This design was run with a modified .lib file in place of the original IHP SG13G2 PDK's. Gate delays, capacitances and power were changed (see the excerpt below), so these are not the results of the original IHP SG13G2. The PDK's .lef, .gds and wire RC files are unchanged.

[config.mk]
export PLATFORM = ihp-sg13g2
export DESIGN_NAME = bcd_to_bin_seq_flat
export DESIGN_NICKNAME = d
export VERILOG_FILES = /design/src/rtl/bcd_to_bin_seq_if.sv /design/src/rtl/bcd_to_bin_seq.sv /design/src/flat_wrapper.sv
export SDC_FILE = /design/constraint.sdc
export NUM_CORES = 1
export LEC_CHECK = 0
export ABC_AREA = 1
export BUFFER_PORTS_ARGS = -buffer_cell sg13g2_buf_4
export CAP_MARGIN = 40
export CORE_ASPECT_RATIO = 0.5
export CORE_MARGIN = 20
export CORE_UTILIZATION = 25
export CTS_BUF_LIST = sg13g2_buf_16
export DETAILED_ROUTE_END_ITERATION = 10
export GPL_TIMING_DRIVEN = 0
export LIB_FILES = /design/modified/sg13g2_stdcell_typ_1p20V_25C.lib
export PLACE_DENSITY = 0.5
export SLEW_MARGIN = 20
export SYNTH_ARGS = -nofsm -noshare
export SYNTH_HDL_FRONTEND = slang
export SYNTH_SLANG_ARGS = --single-unit
[constraint.sdc]
create_clock -name clk -period 2.3 [get_ports clk]
set_clock_uncertainty 0.1 [all_clocks]
set_input_delay 0.345 -clock clk [delete_from_list [all_inputs] [get_ports clk]]
set_output_delay 0.345 -clock clk [all_outputs]
set_load 0.02 [all_outputs]
[src/rtl/bcd_to_bin_seq_if.sv]
// Request/result handshake bundle for the BCD-to-binary converter.
// The master side issues packed BCD digits and bounds; the slave side returns the clamped value.
interface bcd_to_bin_seq_if #(
  parameter int DIGITS = 2,
  parameter int W_OUT  = 8
);
  logic                  in_valid;
  logic                  in_ready;
  logic [DIGITS*4-1:0]   in_digits;
  logic [W_OUT-1:0]      min_val;
  logic [W_OUT-1:0]      max_val;
  logic                  out_valid;
  logic                  out_ready;
  logic [W_OUT-1:0]      out_value;
  logic                  out_err_digit;
  logic                  out_clamped;

  modport master (
    output in_valid, in_digits, min_val, max_val, out_ready,
    input  in_ready, out_valid, out_value, out_err_digit, out_clamped
  );

  modport slave (
    input  in_valid, in_digits, min_val, max_val, out_ready,
    output in_ready, out_valid, out_value, out_err_digit, out_clamped
  );
endinterface

[src/rtl/bcd_to_bin_seq.sv]
// Sequential BCD-to-binary converter: accumulates digits MSD first (acc*10 + d),
// then range-checks against caller bounds and returns a clamped value over valid/ready.
module bcd_to_bin_seq #(
  parameter int DIGITS = 2,
  parameter int W_OUT  = 8
) (
  input  logic            clk,
  input  logic            nreset,
  bcd_to_bin_seq_if.slave bus
);

  localparam int IDX_W = (DIGITS > 1) ? $clog2(DIGITS) : 1;
  localparam int ACC_W = W_OUT + 4;

  typedef enum logic [1:0] {IDLE, CONVERT, CHECK, DONE} state_t;

  state_t              state_q, state_d;
  logic [DIGITS*4-1:0] digits_q, digits_d;
  logic [W_OUT-1:0]    min_q, min_d;
  logic [W_OUT-1:0]    max_q, max_d;
  logic [W_OUT-1:0]    acc_q, acc_d;
  logic [IDX_W-1:0]    idx_q, idx_d;
  logic                ovf_q, ovf_d;
  logic                err_q, err_d;
  logic [W_OUT-1:0]    value_q, value_d;
  logic                err_out_q, err_out_d;
  logic                clamp_q, clamp_d;

  logic [3:0]          nib;
  logic [3:0]          d_eff;
  logic [ACC_W-1:0]    sum;
  logic                over;

  // acc*10 + d using two shifts; the 4 guard bits expose any overflow past W_OUT
  function automatic logic [ACC_W-1:0] mul10_add(input logic [W_OUT-1:0] a, input logic [3:0] d);
    logic [ACC_W-1:0] ax;
    ax = {4'b0000, a};
    return (ax << 3) + (ax << 1) + {{W_OUT{1'b0}}, d};
  endfunction

  // Result as {value, err_digit, clamped}; a bad digit outranks overflow and range checks
  function automatic logic [W_OUT+1:0] check_range(
    input logic [W_OUT-1:0] a,
    input logic             ovf,
    input logic             err,
    input logic [W_OUT-1:0] lo,
    input logic [W_OUT-1:0] hi
  );
    if (err)         return {lo, 1'b1, 1'b0};
    else if (ovf)    return {hi, 1'b0, 1'b1};
    else if (a < lo) return {lo, 1'b0, 1'b1};
    else if (a > hi) return {hi, 1'b0, 1'b1};
    else             return {a,  1'b0, 1'b0};
  endfunction

  always_ff @(posedge clk or negedge nreset) begin
    if (!nreset) begin
      state_q   <= IDLE;
      digits_q  <= '0;
      min_q     <= '0;
      max_q     <= '0;
      acc_q     <= '0;
      idx_q     <= '0;
      ovf_q     <= 1'b0;
      err_q     <= 1'b0;
      value_q   <= '0;
      err_out_q <= 1'b0;
      clamp_q   <= 1'b0;
    end else begin
      state_q   <= state_d;
      digits_q  <= digits_d;
      min_q     <= min_d;
      max_q     <= max_d;
      acc_q     <= acc_d;
      idx_q     <= idx_d;
      ovf_q     <= ovf_d;
      err_q     <= err_d;
      value_q   <= value_d;
      err_out_q <= err_out_d;
      clamp_q   <= clamp_d;
    end
  end

  always_comb begin
    nib = 4'd0;
    for (int k = 0; k < DIGITS; k++) begin
      if (idx_q == IDX_W'(k)) nib = digits_q[k*4 +: 4];
    end
    d_eff = (nib > 4'd9) ? 4'd0 : nib;
    sum   = mul10_add(acc_q, d_eff);
    over  = ovf_q || (sum[ACC_W-1:W_OUT] != 4'd0);
  end

  always_comb begin
    state_d   = state_q;
    digits_d  = digits_q;
    min_d     = min_q;
    max_d     = max_q;
    acc_d     = acc_q;
    idx_d     = idx_q;
    ovf_d     = ovf_q;
    err_d     = err_q;
    value_d   = value_q;
    err_out_d = err_out_q;
    clamp_d   = clamp_q;

    case (state_q)
      IDLE: begin
        if (bus.in_valid) begin
          digits_d = bus.in_digits;
          min_d    = bus.min_val;
          max_d    = bus.max_val;
          acc_d    = '0;
          ovf_d    = 1'b0;
          err_d    = 1'b0;
          idx_d    = IDX_W'(DIGITS - 1);
          state_d  = CONVERT;
        end
      end
      CONVERT: begin
        if (nib > 4'd9) err_d = 1'b1;
        ovf_d = over;
        acc_d = over ? {W_OUT{1'b1}} : sum[W_OUT-1:0];
        if (idx_q == '0) state_d = CHECK;
        else             idx_d   = idx_q - IDX_W'(1);
      end
      CHECK: begin
        {value_d, err_out_d, clamp_d} = check_range(acc_q, ovf_q, err_q, min_q, max_q);
        state_d = DONE;
      end
      DONE: begin
        if (bus.out_ready) state_d = IDLE;
      end
      default: state_d = IDLE;
    endcase
  end

  assign bus.in_ready      = (state_q == IDLE);
  assign bus.out_valid     = (state_q == DONE);
  assign bus.out_value     = value_q;
  assign bus.out_err_digit = err_out_q;
  assign bus.out_clamped   = clamp_q;

endmodule

[src/flat_wrapper.sv]
// flat-port wrapper written by rule: the top's interface ports become plain ports
module bcd_to_bin_seq_flat 
#(
  parameter int DIGITS = 2,
  parameter int W_OUT  = 8
)
  (clk, nreset, bus_in_valid, bus_in_digits, bus_min_val, bus_max_val, bus_out_ready, bus_in_ready, bus_out_valid, bus_out_value, bus_out_err_digit, bus_out_clamped);
  bcd_to_bin_seq_if #(.DIGITS(DIGITS), .W_OUT(W_OUT)) bus_i ();
  input  logic clk;
  input  logic nreset;
  input wire logic [$bits(bus_i.in_valid)-1:0] bus_in_valid;
  input wire logic [$bits(bus_i.in_digits)-1:0] bus_in_digits;
  input wire logic [$bits(bus_i.min_val)-1:0] bus_min_val;
  input wire logic [$bits(bus_i.max_val)-1:0] bus_max_val;
  input wire logic [$bits(bus_i.out_ready)-1:0] bus_out_ready;
  output wire logic [$bits(bus_i.in_ready)-1:0] bus_in_ready;
  output wire logic [$bits(bus_i.out_valid)-1:0] bus_out_valid;
  output wire logic [$bits(bus_i.out_value)-1:0] bus_out_value;
  output wire logic [$bits(bus_i.out_err_digit)-1:0] bus_out_err_digit;
  output wire logic [$bits(bus_i.out_clamped)-1:0] bus_out_clamped;
  assign bus_i.in_valid = bus_in_valid;
  assign bus_i.in_digits = bus_in_digits;
  assign bus_i.min_val = bus_min_val;
  assign bus_i.max_val = bus_max_val;
  assign bus_i.out_ready = bus_out_ready;
  assign bus_in_ready = bus_i.in_ready;
  assign bus_out_valid = bus_i.out_valid;
  assign bus_out_value = bus_i.out_value;
  assign bus_out_err_digit = bus_i.out_err_digit;
  assign bus_out_clamped = bus_i.out_clamped;
  bcd_to_bin_seq #(.DIGITS(DIGITS), .W_OUT(W_OUT)) u_core (.clk(clk), .nreset(nreset), .bus(bus_i));
endmodule
[ihp-sg13g2_excerpts/config.mk]
# Excerpt of ihp-sg13g2/config.mk
# The design's config.mk overrides what is set with ?=.
export DONT_USE_CELLS += \
sg13g2_lgcp_1 \
sg13g2_sighold \
sg13g2_slgcp_1 \
sg13g2_dfrbp_2
export MIN_ROUTING_LAYER    ?= Metal2
export MAX_ROUTING_LAYER    ?= Metal5
[ihp-sg13g2_excerpts/tech.lef]
# Excerpt of ihp-sg13g2/lef/sg13g2_tech.lef
LAYER Metal2
  TYPE ROUTING ;
  DIRECTION VERTICAL ;
  PITCH 0.48 ;
  WIDTH 0.20 ;
END Metal2
LAYER Metal3
  TYPE ROUTING ;
  DIRECTION HORIZONTAL ;
  PITCH 0.42 ;
  WIDTH 0.20 ;
END Metal3
LAYER Metal4
  TYPE ROUTING ;
  DIRECTION VERTICAL ;
  PITCH 0.48 ;
  WIDTH 0.20 ;
END Metal4
LAYER Metal5
  TYPE ROUTING ;
  DIRECTION HORIZONTAL ;
  PITCH 0.42 ;
  WIDTH 0.20 ;
END Metal5
# Excerpt of ihp-sg13g2/lef/sg13g2_stdcell.lef
SITE CoreSite
  CLASS CORE ;
  SIZE 0.48 BY 3.78 ;
END CoreSite
[ihp-sg13g2_excerpts/setRC.tcl]
# Excerpt of ihp-sg13g2/setRC.tcl
# Resistance in kohm and capacitance in pF, per um of wire. Final timing uses extracted values instead.
set_layer_rc -layer Metal2 -resistance 2.53519E-03 -capacitance 1.69121E-04
set_layer_rc -layer Metal3 -resistance 1.54329E-03 -capacitance 1.82832E-04
set_layer_rc -layer Metal4 -resistance 6.31424E-04 -capacitance 1.66454E-04
set_layer_rc -layer Metal5 -resistance 6.84051E-04 -capacitance 8.57431E-05
set_wire_rc -signal -resistance 2.07259E-03 -capacitance 1.73072E-04
set_wire_rc -clock -resistance 2.48603E-03 -capacitance 1.44812E-04
[ihp-sg13g2_excerpts/modified/cells.lib]
/* Modified .lib (not the original IHP SG13G2 values) */
/* Excerpt of the modified library that the flow read. Cells: for some kinds of gate, the type with
   the most instances after synthesis of run 1. Some cells of the worst setup path after layout of
   run 1 are included. Delay tables are given for some arcs of that path, cut to the rows and
   columns near its slews and loads. Where several tables fit an arc's edges, the slowest sets its
   delay; tables that set no delay on this path are left out. The other tables are samples, cut to
   their first index points. Other cells, attributes and tables are omitted. */
/* /design/modified/sg13g2_stdcell_typ_1p20V_25C.lib (modified) */
library (sg13g2_stdcell_typ_1p20V_25C) {
  delay_model : table_lookup;
  capacitive_load_unit (1,pf);
  leakage_power_unit : "1pW";
  time_unit : "1ns";
  voltage_unit : "1V";
  nom_voltage : 1.2;
  power_lut_template (POWER_7x7ds1) {
    variable_1 : input_transition_time;
    variable_2 : total_output_net_capacitance;
  }
  lu_table_template (TIMING_DELAY_7x7ds1) {
    variable_1 : input_net_transition;
    variable_2 : total_output_net_capacitance;
  }
  power_lut_template (passive_POWER_7x1ds1) {
    variable_1 : input_transition_time;
  }
  cell (sg13g2_a21o_2) {
    area : 14.5152;
    pin (X) {
      direction : "output";
      function : "((A1*A2)+B1)";
      timing () {
        related_pin : "A1";
        timing_sense : positive_unate;
        timing_type : combinational;
        when : "!B1";
        cell_fall (TIMING_DELAY_7x7ds1) {
          index_1 ("0.0186, 0.0966");
          index_2 ("0.001, 0.0468");
          values ( \
            "0.130108, 0.215496", \
            "0.164501, 0.250342" \
          );
        }
      }
    }
    pin (A1) {
      direction : "input";
      capacitance : 0.00211607;
    }
    pin (A2) {
      direction : "input";
      capacitance : 0.00211144;
    }
    pin (B1) {
      direction : "input";
      capacitance : 0.00200643;
    }
  }
  cell (sg13g2_a21oi_1) {
    area : 9.072;
    cell_leakage_power : 82.4234;
    pin (Y) {
      direction : "output";
      function : "!((A1*A2)+B1)";
    }
    pin (A1) {
      direction : "input";
      capacitance : 0.00220016;
    }
    pin (A2) {
      direction : "input";
      capacitance : 0.00222613;
    }
    pin (B1) {
      direction : "input";
      capacitance : 0.00210115;
    }
  }
  cell (sg13g2_and3_1) {
    area : 12.7008;
    cell_leakage_power : 170.128;
    pin (X) {
      direction : "output";
      function : "(A*B*C)";
      timing () {
        related_pin : "A";
        timing_sense : positive_unate;
        timing_type : combinational;
        cell_rise (TIMING_DELAY_7x7ds1) {
          index_1 ("0.0186, 0.0966");
          index_2 ("0.001, 0.0234, 0.039");
          values ( \
            "0.0881024, 0.162198, 0.205282", \
            "0.119266, 0.193862, 0.237228" \
          );
        }
      }
    }
    pin (A) {
      direction : "input";
      capacitance : 0.00190179;
    }
    pin (B) {
      direction : "input";
      capacitance : 0.00188581;
    }
    pin (C) {
      direction : "input";
      capacitance : 0.00189186;
    }
  }
  cell (sg13g2_buf_1) {
    area : 7.2576;
    cell_leakage_power : 84.9441;
    pin (X) {
      direction : "output";
      function : "A";
      timing () {
        related_pin : "A";
        timing_sense : positive_unate;
        timing_type : combinational;
        cell_rise (TIMING_DELAY_7x7ds1) {
          index_1 ("0.0186, 0.0966, 0.174");
          index_2 ("0.001, 0.0234, 0.039, 0.0648");
          values ( \
            "0.05318, 0.123387, 0.170013, 0.246976", \
            "0.0887825, 0.159674, 0.206376, 0.283218", \
            "0.111053, 0.182734, 0.229347, 0.306319" \
          );
        }
      }
    }
    pin (A) {
      direction : "input";
      capacitance : 0.00217285;
    }
  }
  cell (sg13g2_dfrbpq_1) {
    area : 48.9888;
    cell_leakage_power : 342.046;
    pin (Q) {
      direction : "output";
      function : "IQ";
      timing () {
        related_pin : "CLK";
        timing_sense : non_unate;
        timing_type : rising_edge;
        cell_rise (TIMING_DELAY_7x7ds1) {
          index_1 ("0.0186, 0.0966, 0.174");
          index_2 ("0.001, 0.0234");
          values ( \
            "0.164128, 0.232634", \
            "0.203577, 0.272687", \
            "0.23053, 0.299513" \
          );
        }
      }
    }
    pin (CLK) {
      direction : "input";
      capacitance : 0.00188338;
      internal_power () {
        rise_power (passive_POWER_7x1ds1) {
          index_1 ("0.0186, 0.0966");
          values ( \
            "0.0127038, 0.0122596" \
          );
        }
      }
    }
    pin (D) {
      direction : "input";
      capacitance : 0.000965342;
    }
    pin (RESET_B) {
      direction : "input";
      capacitance : 0.00345893;
    }
    ff (IQ,IQN) {
      clear : "RESET_B'";
      clocked_on : "CLK";
      next_state : "D";
    }
  }
  cell (sg13g2_inv_1) {
    area : 5.4432;
    cell_leakage_power : 90.0946;
    pin (Y) {
      direction : "output";
      function : "!(A)";
      timing () {
        related_pin : "A";
        timing_sense : negative_unate;
        timing_type : combinational;
        cell_rise (TIMING_DELAY_7x7ds1) {
          index_1 ("0.0186, 0.0966");
          index_2 ("0.001, 0.0234, 0.039");
          values ( \
            "0.0148066, 0.0611258, 0.0922586", \
            "0.02868, 0.0917129, 0.124086" \
          );
        }
      }
    }
    pin (A) {
      direction : "input";
      capacitance : 0.00226529;
    }
  }
  cell (sg13g2_mux2_1) {
    area : 18.144;
    cell_leakage_power : 172.437;
    pin (X) {
      direction : "output";
      function : "(!S*A0)+(S*A1)";
      timing () {
        related_pin : "A0";
        timing_sense : positive_unate;
        timing_type : combinational;
        cell_rise (TIMING_DELAY_7x7ds1) {
          index_1 ("0.0186, 0.0966");
          index_2 ("0.001, 0.0234, 0.039");
          values ( \
            "0.101091, 0.191455, 0.248255", \
            "0.146533, 0.237323, 0.294246" \
          );
        }
      }
    }
    pin (A0) {
      direction : "input";
      capacitance : 0.002002;
    }
    pin (A1) {
      direction : "input";
      capacitance : 0.00207692;
    }
    pin (S) {
      direction : "input";
      capacitance : 0.00363622;
    }
  }
  cell (sg13g2_nand2_1) {
    area : 7.2576;
    cell_leakage_power : 77.1833;
    pin (Y) {
      direction : "output";
      function : "!(A*B)";
      internal_power () {
        related_pin : "B";
        rise_power (POWER_7x7ds1) {
          index_1 ("0.0186, 0.0966");
          index_2 ("0.001, 0.0234, 0.039");
          values ( \
            "0.00143861, 0.00154742, 0.00152922", \
            "0.00132611, 0.00144703, 0.00145086" \
          );
        }
      }
    }
    pin (A) {
      direction : "input";
      capacitance : 0.00251076;
    }
    pin (B) {
      direction : "input";
      capacitance : 0.00259096;
    }
  }
  cell (sg13g2_nand3_1) {
    area : 9.072;
    pin (Y) {
      direction : "output";
      function : "!(A*B*C)";
      timing () {
        related_pin : "A";
        timing_sense : negative_unate;
        timing_type : combinational;
        cell_fall (TIMING_DELAY_7x7ds1) {
          index_1 ("0.0186, 0.0966");
          index_2 ("0.001, 0.0234");
          values ( \
            "0.0575478, 0.236118", \
            "0.090941, 0.284376" \
          );
        }
      }
    }
    pin (A) {
      direction : "input";
      capacitance : 0.0025054;
    }
    pin (B) {
      direction : "input";
      capacitance : 0.00261826;
    }
    pin (C) {
      direction : "input";
      capacitance : 0.00259188;
    }
  }
  cell (sg13g2_nor2_1) {
    area : 7.2576;
    cell_leakage_power : 116.922;
    pin (Y) {
      direction : "output";
      function : "!(A+B)";
      timing () {
        related_pin : "A";
        timing_sense : negative_unate;
        timing_type : combinational;
        cell_fall (TIMING_DELAY_7x7ds1) {
          index_1 ("0.174, 0.3294");
          index_2 ("0.001, 0.0234");
          values ( \
            "0.087797, 0.209411", \
            "0.114432, 0.279906" \
          );
        }
      }
    }
    pin (A) {
      direction : "input";
      capacitance : 0.0022501;
    }
    pin (B) {
      direction : "input";
      capacitance : 0.0021601;
    }
  }
  cell (sg13g2_o21ai_1) {
    area : 9.072;
    cell_leakage_power : 83.5824;
    pin (Y) {
      direction : "output";
      function : "!((A1+A2)*B1)";
      timing () {
        related_pin : "A2";
        timing_sense : negative_unate;
        timing_type : combinational;
        cell_rise (TIMING_DELAY_7x7ds1) {
          index_1 ("0.0186, 0.0966, 0.174");
          index_2 ("0.001, 0.0234");
          values ( \
            "0.0485416, 0.179582", \
            "0.0729548, 0.209153", \
            "0.0900899, 0.23804" \
          );
        }
      }
      internal_power () {
        related_pin : "B1";
        rise_power (POWER_7x7ds1) {
          index_1 ("0.0186, 0.0966, 0.174");
          index_2 ("0.001, 0.0234");
          values ( \
            "0.00122556, 0.00159721", \
            "0.00111457, 0.0014264", \
            "0.00122187, 0.00132172" \
          );
        }
      }
    }
    pin (A1) {
      direction : "input";
      capacitance : 0.00229265;
    }
    pin (A2) {
      direction : "input";
      capacitance : 0.00227161;
    }
    pin (B1) {
      direction : "input";
      capacitance : 0.00218255;
    }
  }
  cell (sg13g2_or2_1) {
    area : 9.072;
    cell_leakage_power : 133.278;
    pin (X) {
      direction : "output";
      function : "(A+B)";
      timing () {
        related_pin : "B";
        timing_sense : positive_unate;
        timing_type : combinational;
        cell_rise (TIMING_DELAY_7x7ds1) {
          index_1 ("0.0186, 0.0966");
          index_2 ("0.001, 0.0234, 0.039");
          values ( \
            "0.0443621, 0.100144, 0.13697", \
            "0.0734099, 0.129784, 0.166735" \
          );
        }
      }
    }
    pin (A) {
      direction : "input";
      capacitance : 0.00224656;
    }
    pin (B) {
      direction : "input";
      capacitance : 0.00209038;
    }
  }
  cell (sg13g2_xnor2_1) {
    area : 14.5152;
    cell_leakage_power : 146.075;
    pin (Y) {
      direction : "output";
      function : "!(A^B)";
      timing () {
        related_pin : "A";
        timing_sense : non_unate;
        timing_type : combinational;
        cell_rise (TIMING_DELAY_7x7ds1) {
          index_1 ("0.0186, 0.0966, 0.174");
          index_2 ("0.001, 0.0234");
          values ( \
            "0.0440608, 0.150996", \
            "0.0663696, 0.177052", \
            "0.0802282, 0.199557" \
          );
        }
      }
    }
    pin (A) {
      direction : "input";
      capacitance : 0.00573423;
    }
    pin (B) {
      direction : "input";
      capacitance : 0.00519008;
    }
  }
}
The following results are with the modified .lib, not the original.
The excerpt's cells in the synthesized netlist of run 1

Cells by type:

| library cell                  | number | area (sq um) |
|---|---|---|
| o21ai_1                       | 90     | 816.5 |
| nand2_1                       | 85     | 616.9 |
| inv_1                         | 71     | 386.5 |
| dfrbpq_1                      | 47     | 2,302.5 |
| nor2_1                        | 22     | 159.7 |
| nand3_1                       | 20     | 181.4 |
| a21oi_1                       | 15     | 136.1 |
| xnor2_1                       | 12     | 174.2 |
| buf_1                         | 12     | 87.1 |
| mux2_1                        | 6      | 108.9 |
| and3_1                        | 2      | 25.4 |
| or2_1                         | 1      | 9.1 |
| types not in the excerpt (18) | 35     | 422.7 |
| total                         | 418    | 5,426.8 |

Worst setup path after layout of run 1, arc by arc

Loads are pin plus wire capacitance. Wire resistance can move a delay away from a plain table lookup.

Kind: flip-flop to flip-flop
Clock arrival at the launching flip-flop: 0.1732 ns

Arc by arc:

| library cell | pins   | edges      | wire delay to the input (ns) | slew at the input (ns) | fanout | load capacitance (pF) | cell delay (ns) |
|---|---|---|---|---|---|---|---|
| dfrbpq_1     | CLK->Q | rise->rise | 0.0000                       | 0.0244                 | 1      | 0.0034                | 0.1743 |
| buf_1        | A->X   | rise->rise | 0.0000                       | 0.0269                 | 2      | 0.0090                | 0.0821 |
| buf_1        | A->X   | rise->rise | 0.0000                       | 0.0486                 | 8      | 0.0486                | 0.2123 |
| nor2_1       | A->Y   | rise->fall | 0.0004                       | 0.2166                 | 2      | 0.0062                | 0.1262 |
| inv_1        | A->Y   | fall->rise | 0.0000                       | 0.0836                 | 1      | 0.0034                | 0.0328 |
| nand4_1      | B->Y   | rise->fall | 0.0000                       | 0.0249                 | 2      | 0.0092                | 0.1819 |
| a21oi_1      | B1->Y  | fall->rise | 0.0001                       | 0.1805                 | 1      | 0.0037                | 0.1211 |
| or2_1        | B->X   | rise->rise | 0.0000                       | 0.0926                 | 1      | 0.0046                | 0.0808 |
| nand2b_1     | B->Y   | rise->fall | 0.0000                       | 0.0260                 | 1      | 0.0040                | 0.0690 |
| a21o_2       | A1->X  | fall->fall | 0.0000                       | 0.0503                 | 6      | 0.0231                | 0.1852 |
| buf_2        | A->X   | fall->fall | 0.0003                       | 0.0668                 | 3      | 0.0108                | 0.1035 |
| buf_2        | A->X   | fall->fall | 0.0001                       | 0.0324                 | 8      | 0.0390                | 0.1266 |
| nand2_1      | A->Y   | fall->rise | 0.0002                       | 0.0769                 | 1      | 0.0029                | 0.0592 |
| o21ai_1      | B1->Y  | rise->fall | 0.0000                       | 0.0443                 | 1      | 0.0031                | 0.0390 |
| nand2_1      | A->Y   | fall->rise | 0.0000                       | 0.0351                 | 1      | 0.0039                | 0.0474 |
| o21ai_1      | B1->Y  | rise->fall | 0.0000                       | 0.0660                 | 1      | 0.0029                | 0.0432 |
| o21ai_1      | A2->Y  | fall->rise | 0.0000                       | 0.0392                 | 1      | 0.0042                | 0.0740 |
| nand3_1      | A->Y   | rise->fall | 0.0000                       | 0.0721                 | 1      | 0.0020                | 0.0887 |

Data arrival time: 2.0218 ns
Data required time: 2.2379 ns
Setup slack: 0.2160 ns

The following results are with the modified .lib, not the original.
==> results of run 1 <==
per-layer routing:
| layer | track usage | wire length, microns | up-vias |
|---|---|---|---|
| Metal1 | - | - | 1541 |
| Metal2 | 0.109 | 6330 | 1242 |
| Metal3 | 0.0864 | 6260 | 29 |
| Metal4 | 0 | 145 | 0 |
| Metal5 | 0 | 0 | - |
placed cells by master (no fill, tap or decap):
master	count
a21o_1	1
a21o_2	1
a21oi_1	15
a21oi_2	1
a221oi_1	3
a22oi_1	2
and2_1	1
and3_1	2
buf_1	33
buf_16	9
buf_2	6
buf_4	41
buf_8	2
dfrbpq_1	46
dfrbpq_2	1
inv_1	72
mux2_1	6
nand2_1	84
nand2_2	2
nand2b_1	5
nand3_1	20
nand3b_1	1
nand4_1	1
nor2_1	22
nor2_2	1
nor2b_1	1
nor2b_2	2
nor3_1	3
nor4_2	1
o21ai_1	90
or2_1	1
xnor2_1	12
xor2_1	6
layout make-up:
type	count	area (sq um)	area share
Multi-Input combinational cell	284	2610	0.392
Buffer	15	142	0.0213
Inverter	71	386	0.0581
Clock buffer	9	408	0.0614
Sequential cell	47	2300	0.347
Timing Repair Buffer	67	795	0.120
Clock inverter	1	5.44	0.000819
logic make-up after synthesis:
logic type             Yosys count
XOR/XNOR                        18
buffers and inverters           87
AO/OA/AOI/OAI                  113
multiplexers                     6
flip-flops                      47
AND/OR/NAND/NOR                147
stage by stage:
| stage | setup TNS [ns] | instances | setup slack [ns] |
|---|---|---|---|
| after floorplan | 0 | 418 | 0.496 |
| after global placement | 0 | 457 | 0.168 |
| after detailed placement | -0.260 | 480 | -0.0459 |
| after CTS | 0 | 490 | 0.0286 |
| after global routing | -0.0185 | 494 | -0.00605 |
| final | 0 | 494 | 0.216 |
state kept, by name (all words and copies together) (netlist names):
name and flops:
u_core.acc_q 8, u_core.bus.out_value 8, u_core.digits_q 8, u_core.max_q 8, u_core.min_q 8, u_core.state_q 2, u_core.bus.out_clamped 1, u_core.bus.out_err_digit 1
u_core.err_q 1, u_core.idx_q 1, u_core.ovf_q 1
what timing repair did:
item / in CTS / in global routing
setup endpoints to repair: 9 / 14
pin swaps: 0 / 5
setup buffers: 0 / 5
endpoints found under the hold margin: 0 / 0
gates resized for setup: 3 / 8
worst paths after layout:
kind,to,from,cells past startpoint,slack [ns]
worst max-delay path,u_core.bus.out_value[6],u_core.acc_q[3],17,0.22
worst min-delay path,u_core.digits_q[3],u_core.digits_q[3],2,0.18
worst max register to register,u_core.bus.out_value[6],u_core.acc_q[3],17,0.22
worst min register to register,u_core.digits_q[3],u_core.digits_q[3],2,0.18
max in group asynchronous,u_core.bus.out_err_digit,nreset,4,1.08
min in group asynchronous,u_core.bus.out_value[1],nreset,3,0.56
critical path, delay by kind of cell (launching register included):
kind / cells / cell delay (ns)
DFF: 1 / 0.17
AOI/OAI and AO/OA: 5 / 0.46
buffers and inverters: 5 / 0.55
and+or+nand+nor: 7 / 0.66
==> metrics.md, run 1 <==
| Metric | Value |
|---|---|
| Status | finished clean |
| Routed wire length | ~13 mm |
| Compound-Gate Fraction of Synth Area | 0.195 |
| Synthesized Nets | 446 |
| Critical Path Slowest Stage Cell | buf_1 |
| Routability cong. | about 0.48 |
| Gr usage total | 0.0483 |
| Fill count | ~1,400 |
| Fin. max-slew vios | 0 |
| CTS Buffer Depth | 2 |
| Drt pass-1 iters | 4 |
| Yosys cell types | 30 |
| Synth cell count leaders | o21ai_1, nand2_1, inv_1 |
| Fin crit share | 0.906 |
| Setup crit start kind | register |
| Synth area leaders | dfrbpq_1, o21ai_1, nand2_1 |
| First-pass GRT wire length | between 15 and 20 mm |
| ANT nets after route | 0 |
| CTS clk-pin slew, worst paths | around 0.020 ns |
| Port bufs | 39 |
| DRC | 0 |
| Worst slew pin tran | 0.462 ns |
| Slew margin rel. | 0.816 |
| Sink Count | 47 |
| Vias/cell | 5.69 |
| Initial antenna violation count | 0 |
| CTS buffer count | 9 |
| Hold buffers post-CTS | 0 |
| H-tree depth | 3 |
| Max cap viols | 0 |
| Share of the synthesized area in the top cell type | 0.424 |
| Layout area overhead | 22.5% |
| Antenna fix cells | 0 |
| Mean cell area of the mapped netlist | between 10 and 15 sq um |
| Sequential-to-total area share from yosys stat | 0.424 |
| # Taps | 0 |
| Starting Density | 0.266 |
| Ordered cell list for the critical path | buf_1, buf_1, nor2_1, inv_1, nand4_1, a21oi_1, or2_1, nand2b_1, a21o_2, buf_2, buf_2, nand2_1, o21ai_1, nand2_1, o21ai_1, o21ai_1, nand3_1 |
| Largest family of logic cells by synthesized area | simple AND/OR/NAND/NOR gates |
| Worst-Skew Late Latency | between 0.15 and 0.2 ns |
| Most common cell type on the critical path | o21ai_1 |
| FMAX | between 400 and 500 MHz |
| Post-synthesis xor/xnor area fraction | 0.0481 |
| Total gr overflow | 0 |
| Largest net degree at the start of global routing | 9 |
| Critical path data required time | between 2 and 2.5 ns |
| DP Wirelength | 10.2 mm |
| CTS root buffer | buf_16 |
| Worst hold path class | register to register |
| Fin util | 0.326 |
| Num rows | 26 |
| Yosys warning count | 1 |
| CTS tree | built |
| Area fraction in and, or, nand and nor cells after synthesis | 0.214 |
| Syn Inst Count | roughly 420 |
| Post-Syn Area | around 0.0054 sq mm |
| Area after DPL | ~0.0062 sq mm |
| Max-fanout violation count | 0 |
| Die height | between 100 and 150 microns |
| Fraction of layout cells with a size suffix above 1 | 0.136 |
| Largest area contributor in the netlist | dfrbpq_1 |
| Vias post-DR | about 2,800 |
| Core ar. | about 0.02 sq mm |
| Hold WS | 0.183 ns |
| Fin. Hold Viols | 0 |
| Crit end category | register |
| Critical path peak fanout | 8 |
| 1st-iter DRT viols | between 100 and 150 |
| Crit path DAT | around 2.0 ns |
| WL per Instance | approximately 26 microns |
| Final-stage net count | ~520 |
| Die Wd | between 200 and 250 microns |
| Die area | roughly 0.036 sq mm |
| Dominant synthesized flop cell | dfrbpq_1 |
| Post-layout min period | ~2.1 ns |
| Crit Path Class | register to register |
| Most common cell in the netlist | o21ai_1 |
| Final setup viols | 0 |
| Fin area | roughly 0.0066 sq mm |
| Post-synthesis register bit count | 47 |
| Worst path max stage delay | 0.21 ns |
| Ports | 40 |
| Post-synthesis mux area share | 0.0201 |
| Vias in the first global route | ~3,000 |
Power of run 1 is left out: the tool's default activity adds up to more than one toggle a clock period on the data nets, which glitch-free logic cannot reach.
==> run 2: changes to the inputs <==
--- a/config.mk
+++ b/config.mk
@@ -15,7 +15,7 @@
 export DETAILED_ROUTE_END_ITERATION = 10
 export GPL_TIMING_DRIVEN = 0
 export LIB_FILES = /design/modified/sg13g2_stdcell_typ_1p20V_25C.lib
-export PLACE_DENSITY = 0.5
+export PLACE_DENSITY = 0.51
 export SLEW_MARGIN = 20
 export SYNTH_ARGS = -nofsm -noshare
 export SYNTH_HDL_FRONTEND = slang
==> constraint.sdc (replaced) <==
create_clock -name clk -period 1.9 [get_ports clk]
set_clock_uncertainty 0.1 [all_clocks]
set_input_delay 0.285 -clock clk [delete_from_list [all_inputs] [get_ports clk]]
set_output_delay 0.285 -clock clk [all_outputs]
set_load 0.02 [all_outputs]
The following results are with the modified .lib, not the original.
==> run 2 against run 1 <==
- the run now ends with negative setup slack unresolved
- largest cell class unchanged
- utilization increased by 1.5 points
- register-to-register slack got worse by 0.36 ns
- first-iteration DRC count up 26%
- critical path type unchanged
- critical path depth is 1 higher
- non-clock buffer count is 19 higher
==> metrics.md, run 2 (same netlist as run 1, synthesis figures left out) <==
| Metric | Value |
|---|---|
| Top Metal Used | Metal5 |
| Max-fanout violation count | 0 |
| Fin. Hold Viols | 0 |
| Critical path data required time | roughly 1.9 ns |
| Antenna fix cells | 0 |
| Fin. max-slew vios | 0 |
| Crit Path Class | register to register |
| Num rows | 26 |
| Worst slew pin tran | between 0.5 and 0.6 ns |
| Port bufs | 39 |
| Status | finished, violations left |
| Total gr overflow | 0 |
| Min-Delay Endpoint | u_core.digits_q[6] |
| FMAX | between 400 and 500 MHz |
| Final setup viols | 9 |
| Largest net degree at the start of global routing | 9 |
| Drt pass-1 iters | 5 |
| Gr usage total | 0.0499 |
| Post-layout min period | a little over 2 ns |
| Metal2 WL | ~6.8 mm |
| First-pass GRT wire length | 20.3 mm |
| Max cap viols | 0 |
| # Taps | 0 |
| CTS tree | built |
| R2R depth | 18 |
| Failing checks | negative setup slack |
| Most frequent cells in the layout | o21ai_1, nand2_1, inv_1, buf_1 |
| CTS buffer count | 9 |
| Crit end category | register |
| Final worst-path setup slack | -0.144 ns |
| 1st-iter DRT viols | about 140 |
| H-tree depth | 3 |
| Die area | approximately 0.036 sq mm |
| Final-stage net count | ~540 |
| Setup crit start kind | register |
| Starting Density | 0.266 |
| Hold Path Stages | 2 |
| CTS root buffer | buf_16 |
| Routed wl Metal4 | between 200 and 250 microns |
| Fraction of layout cells with a size suffix above 1 | 0.170 |
| Critical path peak fanout | 7 |
| Worst reg2reg path startpoint | u_core.idx_q |
| CTS clk-pin slew, worst paths | about 0.02 ns |
| Slew margin rel. | 0.800 |
| Wire length on Metal3 | between 6 and 7 mm |
| RSZ-0062 raised after global routing | yes |
| Vias post-DR | 2,915 |
| Worst hold path class | register to register |
| Most common cell after layout, fill and taps aside | o21ai_1 |
| WL per Instance | 25.7 microns |
| Worst-Skew Late Latency | between 0.15 and 0.2 ns |
| DRC | 0 |
| Fin crit share | 1.08 |
| Fill count | 1,369 |
| Vias in the first global route | slightly above 3,000 |
| Routability cong. | approximately 0.47 |
| Ports | 40 |
| ANT nets after route | 0 |
| CTS Buffer Depth | 2 |
| Die height | 144 microns |
| FF-to-FF setup slack | -0.14 ns |
| Core ar. | roughly 0.020 sq mm |
| Die Wd | between 200 and 250 microns |
| Area after DPL | ~0.0062 sq mm |
| Layout area overhead | 28.0% |
| R2R Path End | u_core.acc_q[4] |
| Hold buffers post-CTS | 0 |
| Vias/cell | around 5.7 |
| Sink Count | 47 |
| Min-delay src | u_core.digits_q[6] |
| DP Wirelength | a little over 10 mm |
| Initial antenna violation count | 0 |
| Fin area | about 0.007 sq mm |
| Routed wire length | ~13 mm |
| Crit path DAT | a little under 2 ns |
[run 2: changes by cell type in the layout (fill, tap and decap cells not counted), moves of 2 or more]
cell,delta
dfrbpq_2,+4
nand2_1,-7
buf_2,-2
dfrbpq_1,-4
inv_1,-2
nand2_2,+7
inv_2,+2
buf_1,+15
buf_8,+4
[run 2: routing by layer]
metal	vias up	GRT usage
Metal1	1580	-
Metal5	-	0
Metal2	1293	0.115
Metal3	40	0.0876
Metal4	2	0
[run 2: through the flow]
step                      utilization  TNS [ns]  setup WS (ns)  cells  hold WS [ns]
after floorplan                     -         0         0.0963    418         0.157
after global placement          0.293     -2.26         -0.240    457         0.171
after detailed placement        0.302     -6.16         -0.495    480         0.174
after CTS                       0.334     -1.06         -0.128    504         0.167
after global routing            0.340     -3.01         -0.336    513         0.171
final                           0.340     -1.13         -0.144    513         0.177
[run 2: worst max-delay path by stage]
stage	endpoint	depth (start not counted)	start	slack [ns]
2_1_floorplan	u_core.acc_q[0]	16	u_core.idx_q	0.1
6_report	u_core.acc_q[4]	18	u_core.idx_q	-0.14
5_1_grt	u_core.acc_q[7]	18	u_core.idx_q	-0.34
3_3_place_gp	u_core.acc_q[6]	16	u_core.idx_q	-0.24
4_1_cts	u_core.acc_q[4]	18	u_core.idx_q	-0.13
3_5_place_dp	u_core.acc_q[6]	17	u_core.idx_q	-0.50
[run 2: cell type report]
| cell class | count | area [sq um] | share of cell area |
|---|---|---|---|
| Sequential cell | 47 | 2310 | 0.333 |
| Clock inverter | 1 | 5.44 | 0.000783 |
| Inverter | 71 | 390 | 0.0562 |
| Buffer | 11 | 111 | 0.0159 |
| Multi-Input combinational cell | 284 | 2650 | 0.382 |
| Clock buffer | 9 | 408 | 0.0588 |
| Timing Repair Buffer | 90 | 1070 | 0.154 |
[run 2: critical path, stage by stage (launching register included)]
cell	delay, ns
dfrbpq_2	0.22
nand2_2	0.06
o21ai_1	0.06
nor2b_2	0.20
buf_1	0.09
nand2_1	0.05
o21ai_1	0.07
xnor2_1	0.15
nor3_2	0.09
o21ai_1	0.10
inv_1	0.04
o21ai_1	0.10
o21ai_1	0.08
nor2b_1	0.08
o21ai_1	0.06
o21ai_1	0.07
buf_4	0.13
buf_2	0.10
nand2_1	0.05
[run 2: repair_timing]
item,in CTS,in global routing
pin swaps,11,11
gates resized for setup,29,19
setup endpoints to repair,17,33
setup buffers,16,12
Power of run 2 is left out for the same reason.
==> run 3: changes to the inputs <==
--- a/config.mk
+++ b/config.mk
@@ -8,6 +8,8 @@
 export ABC_AREA = 1
 export BUFFER_PORTS_ARGS = -buffer_cell sg13g2_buf_4
 export CAP_MARGIN = 40
+export CELL_PAD_IN_SITES_DETAIL_PLACEMENT = 1
+export CELL_PAD_IN_SITES_GLOBAL_PLACEMENT = 1
 export CORE_ASPECT_RATIO = 0.5
 export CORE_MARGIN = 20
 export CORE_UTILIZATION = 25
@@ -15,7 +17,7 @@
 export DETAILED_ROUTE_END_ITERATION = 10
 export GPL_TIMING_DRIVEN = 0
 export LIB_FILES = /design/modified/sg13g2_stdcell_typ_1p20V_25C.lib
-export PLACE_DENSITY = 0.51
+export PLACE_DENSITY = 0.61
 export SLEW_MARGIN = 20
 export SYNTH_ARGS = -nofsm -noshare
 export SYNTH_HDL_FRONTEND = slang
The following results are with the modified .lib, not the original.
==> run 3 against run 2 <==
- the run still ends with negative setup slack unresolved
- utilization up 0.83 points
- worst hold slack better by 0.0013 ns
- count of clock-buffer cells in the layout unchanged
- die area unchanged
- critical path depth unchanged
- routed wire length up 6.2%
- register-to-register slack worse by 0.02 ns
- sequential share of layout area down 0.74 points
- via count up 1.9%
- final cell count up 2.5%
- final area up 2.4%
==> metrics.md, run 3 (same netlist as run 1, synthesis figures left out) <==
| Metric | Value |
|---|---|
| Status | finished, violations left |
| Failing checks | negative setup slack |
| Die area | between 0.03 and 0.04 sq mm |
| Critical path data required time | roughly 1.9 ns |
| DP Wirelength | between 10 and 15 mm |
| Antenna fix cells | 0 |
| Fraction of layout cells with a size suffix above 1 | 0.188 |
| Setup crit start kind | register |
| CTS root buffer | buf_16 |
| Layout area overhead | 31.1% |
| Vias in the first global route | between 3,000 and 4,000 |
| Worst path max stage delay | 0.23 ns |
| CTS Buffer Depth | 2 |
| Register area | 0.00232 sq mm |
| Worst hold path class | input pin to register |
| Crit path DAT | about 2 ns |
| Vias post-DR | roughly 3,000 |
| Final worst-path setup slack | -0.162 ns |
| Critical path peak fanout | 8 |
| # Taps | 0 |
| Die height | 144 microns |
| Sink Count | 47 |
| H-tree depth | 3 |
| Max-fanout violation count | 0 |
| 1st-iter DRT viols | about 120 |
| CTS clk-pin slew, worst paths | ~0.020 ns |
| RSZ-0062 raised after global routing | yes |
| Hold buffers post-CTS | 0 |
| DRC | 0 |
| Critical Path Slowest Stage Cell | dfrbpq_2 |
| Total gr overflow | 0 |
| Final setup viols | 9 |
| Fin. Hold Viols | 0 |
| Core ar. | 0.0204 sq mm |
| Max cap viols | 0 |
| First-pass GRT wire length | ~22 mm |
| Drt pass-1 iters | 4 |
| Hold WS | 0.178 ns |
| Final-stage net count | 555 |
| Worst reg2reg path startpoint | u_core.idx_q |
| FMAX | ~490 MHz |
| Largest net degree at the start of global routing | 9 |
| Most common cell after layout, fill and taps aside | o21ai_1 |
| Worst-Skew Late Latency | 0.17 ns |
| Crit path from | u_core.idx_q |
| Min-delay src | bus_min_val[1] |
| Ports | 40 |
| Multi-input gate area | approximately 0.0027 sq mm |
| Crit end category | register |
| CTS tree | built |
| CTS buffer count | 9 |
| Routed wire length | roughly 14 mm |
| Slew margin rel. | 0.899 |
| WL per Instance | between 20 and 30 microns |
| Starting Density | 0.266 |
| Num rows | 26 |
| Post-layout min period | 2.06 ns |
| Worst slew pin tran | approximately 0.25 ns |
| Routability cong. | 0.479 |
| ANT nets after route | 0 |
| Vias/cell | between 5 and 6 |
| Fin area | 0.00712 sq mm |
| Ordered cell list for the critical path | nand2_2, o21ai_1, nor2b_2, buf_1, nand2_1, o21ai_1, xnor2_1, nor3_2, o21ai_1, inv_1, o21ai_1, o21ai_1, nor2b_1, o21ai_1, o21ai_1, buf_4, buf_16, nand2_2 |
| Most frequent cells in the layout | o21ai_1, nand2_1, inv_1, buf_1, buf_4 |
| Fin. max-slew vios | 0 |
| Fin crit share | 1.09 |
| Area after DPL | roughly 0.0062 sq mm |
| Gr usage total | 0.0531 |
| Initial antenna violation count | 0 |
| Fill count | ~1,500 |
| Port bufs | 39 |
| Crit Path Class | register to register |
| Die Wd | about 250 microns |
| Most common cell type on the critical path | o21ai_1 |
==> run 3: repair_timing <==
action	CTS	global route
gates resized for setup	29	29
pin swaps	11	14
endpoints found under the setup margin	17	33
endpoints found under the hold margin	0	0
setup buffers	30	12
==> run 3: worst paths after layout <==
check	to	slack, ns	depth (start not counted)
min	u_core.min_q[1]	0.18	3
max	u_core.acc_q[0]	-0.16	18
min in group asynchronous	u_core.bus.out_value[2]	0.38	2
max in group asynchronous	u_core.digits_q[0]	0.81	4
max reg2reg	u_core.acc_q[0]	-0.16	18
min reg2reg	u_core.digits_q[3]	0.18	2
==> run 3: through the flow <==
stage	util	TNS [ns]	setup WS, ns	std cells
4_1_cts	0.340	-1.30	-0.151	518
3_5_place_dp	0.301	-6.97	-0.518	479
5_1_grt	0.348	-3.50	-0.374	526
3_3_place_gp	0.293	-2.61	-0.257	457
6_report	0.348	-1.40	-0.162	526
2_1_floorplan	-	0	0.0963	418
==> run 3: worst max-delay path: cells and delay by family, from the launching register on <==
kind	cells	cell delay [ns]
XOR/XNOR	1	0.15
flip-flops	1	0.23
AO/OA/AOI/OAI	7	0.52
AND/OR/NAND/NOR	6	0.56
buffers and inverters	4	0.36
==> run 3: cell type report <==
class,instances,share of cell area
multi-input cells,284,0.375
flip-flops and latches,47,0.325
repair buffers,101,0.170
clock buffers,9,0.0574
inverters,71,0.0551
plain buffers,13,0.0171
clock inverters,1,0.000765
==> run 3: metal layers <==
metal | wire length (microns) | GRT usage | part of all wire | up-vias
Metal1 | - | - | - | 1610
Metal2 | 7010 | 0.119 | 0.50 | 1336
Metal3 | 6900 | 0.0951 | 0.49 | 23
Metal4 | 111 | 0 | 0.0079 | 0
Metal5 | 0 | 0 | 0 | -
Power of run 3 is left out for the same reason.
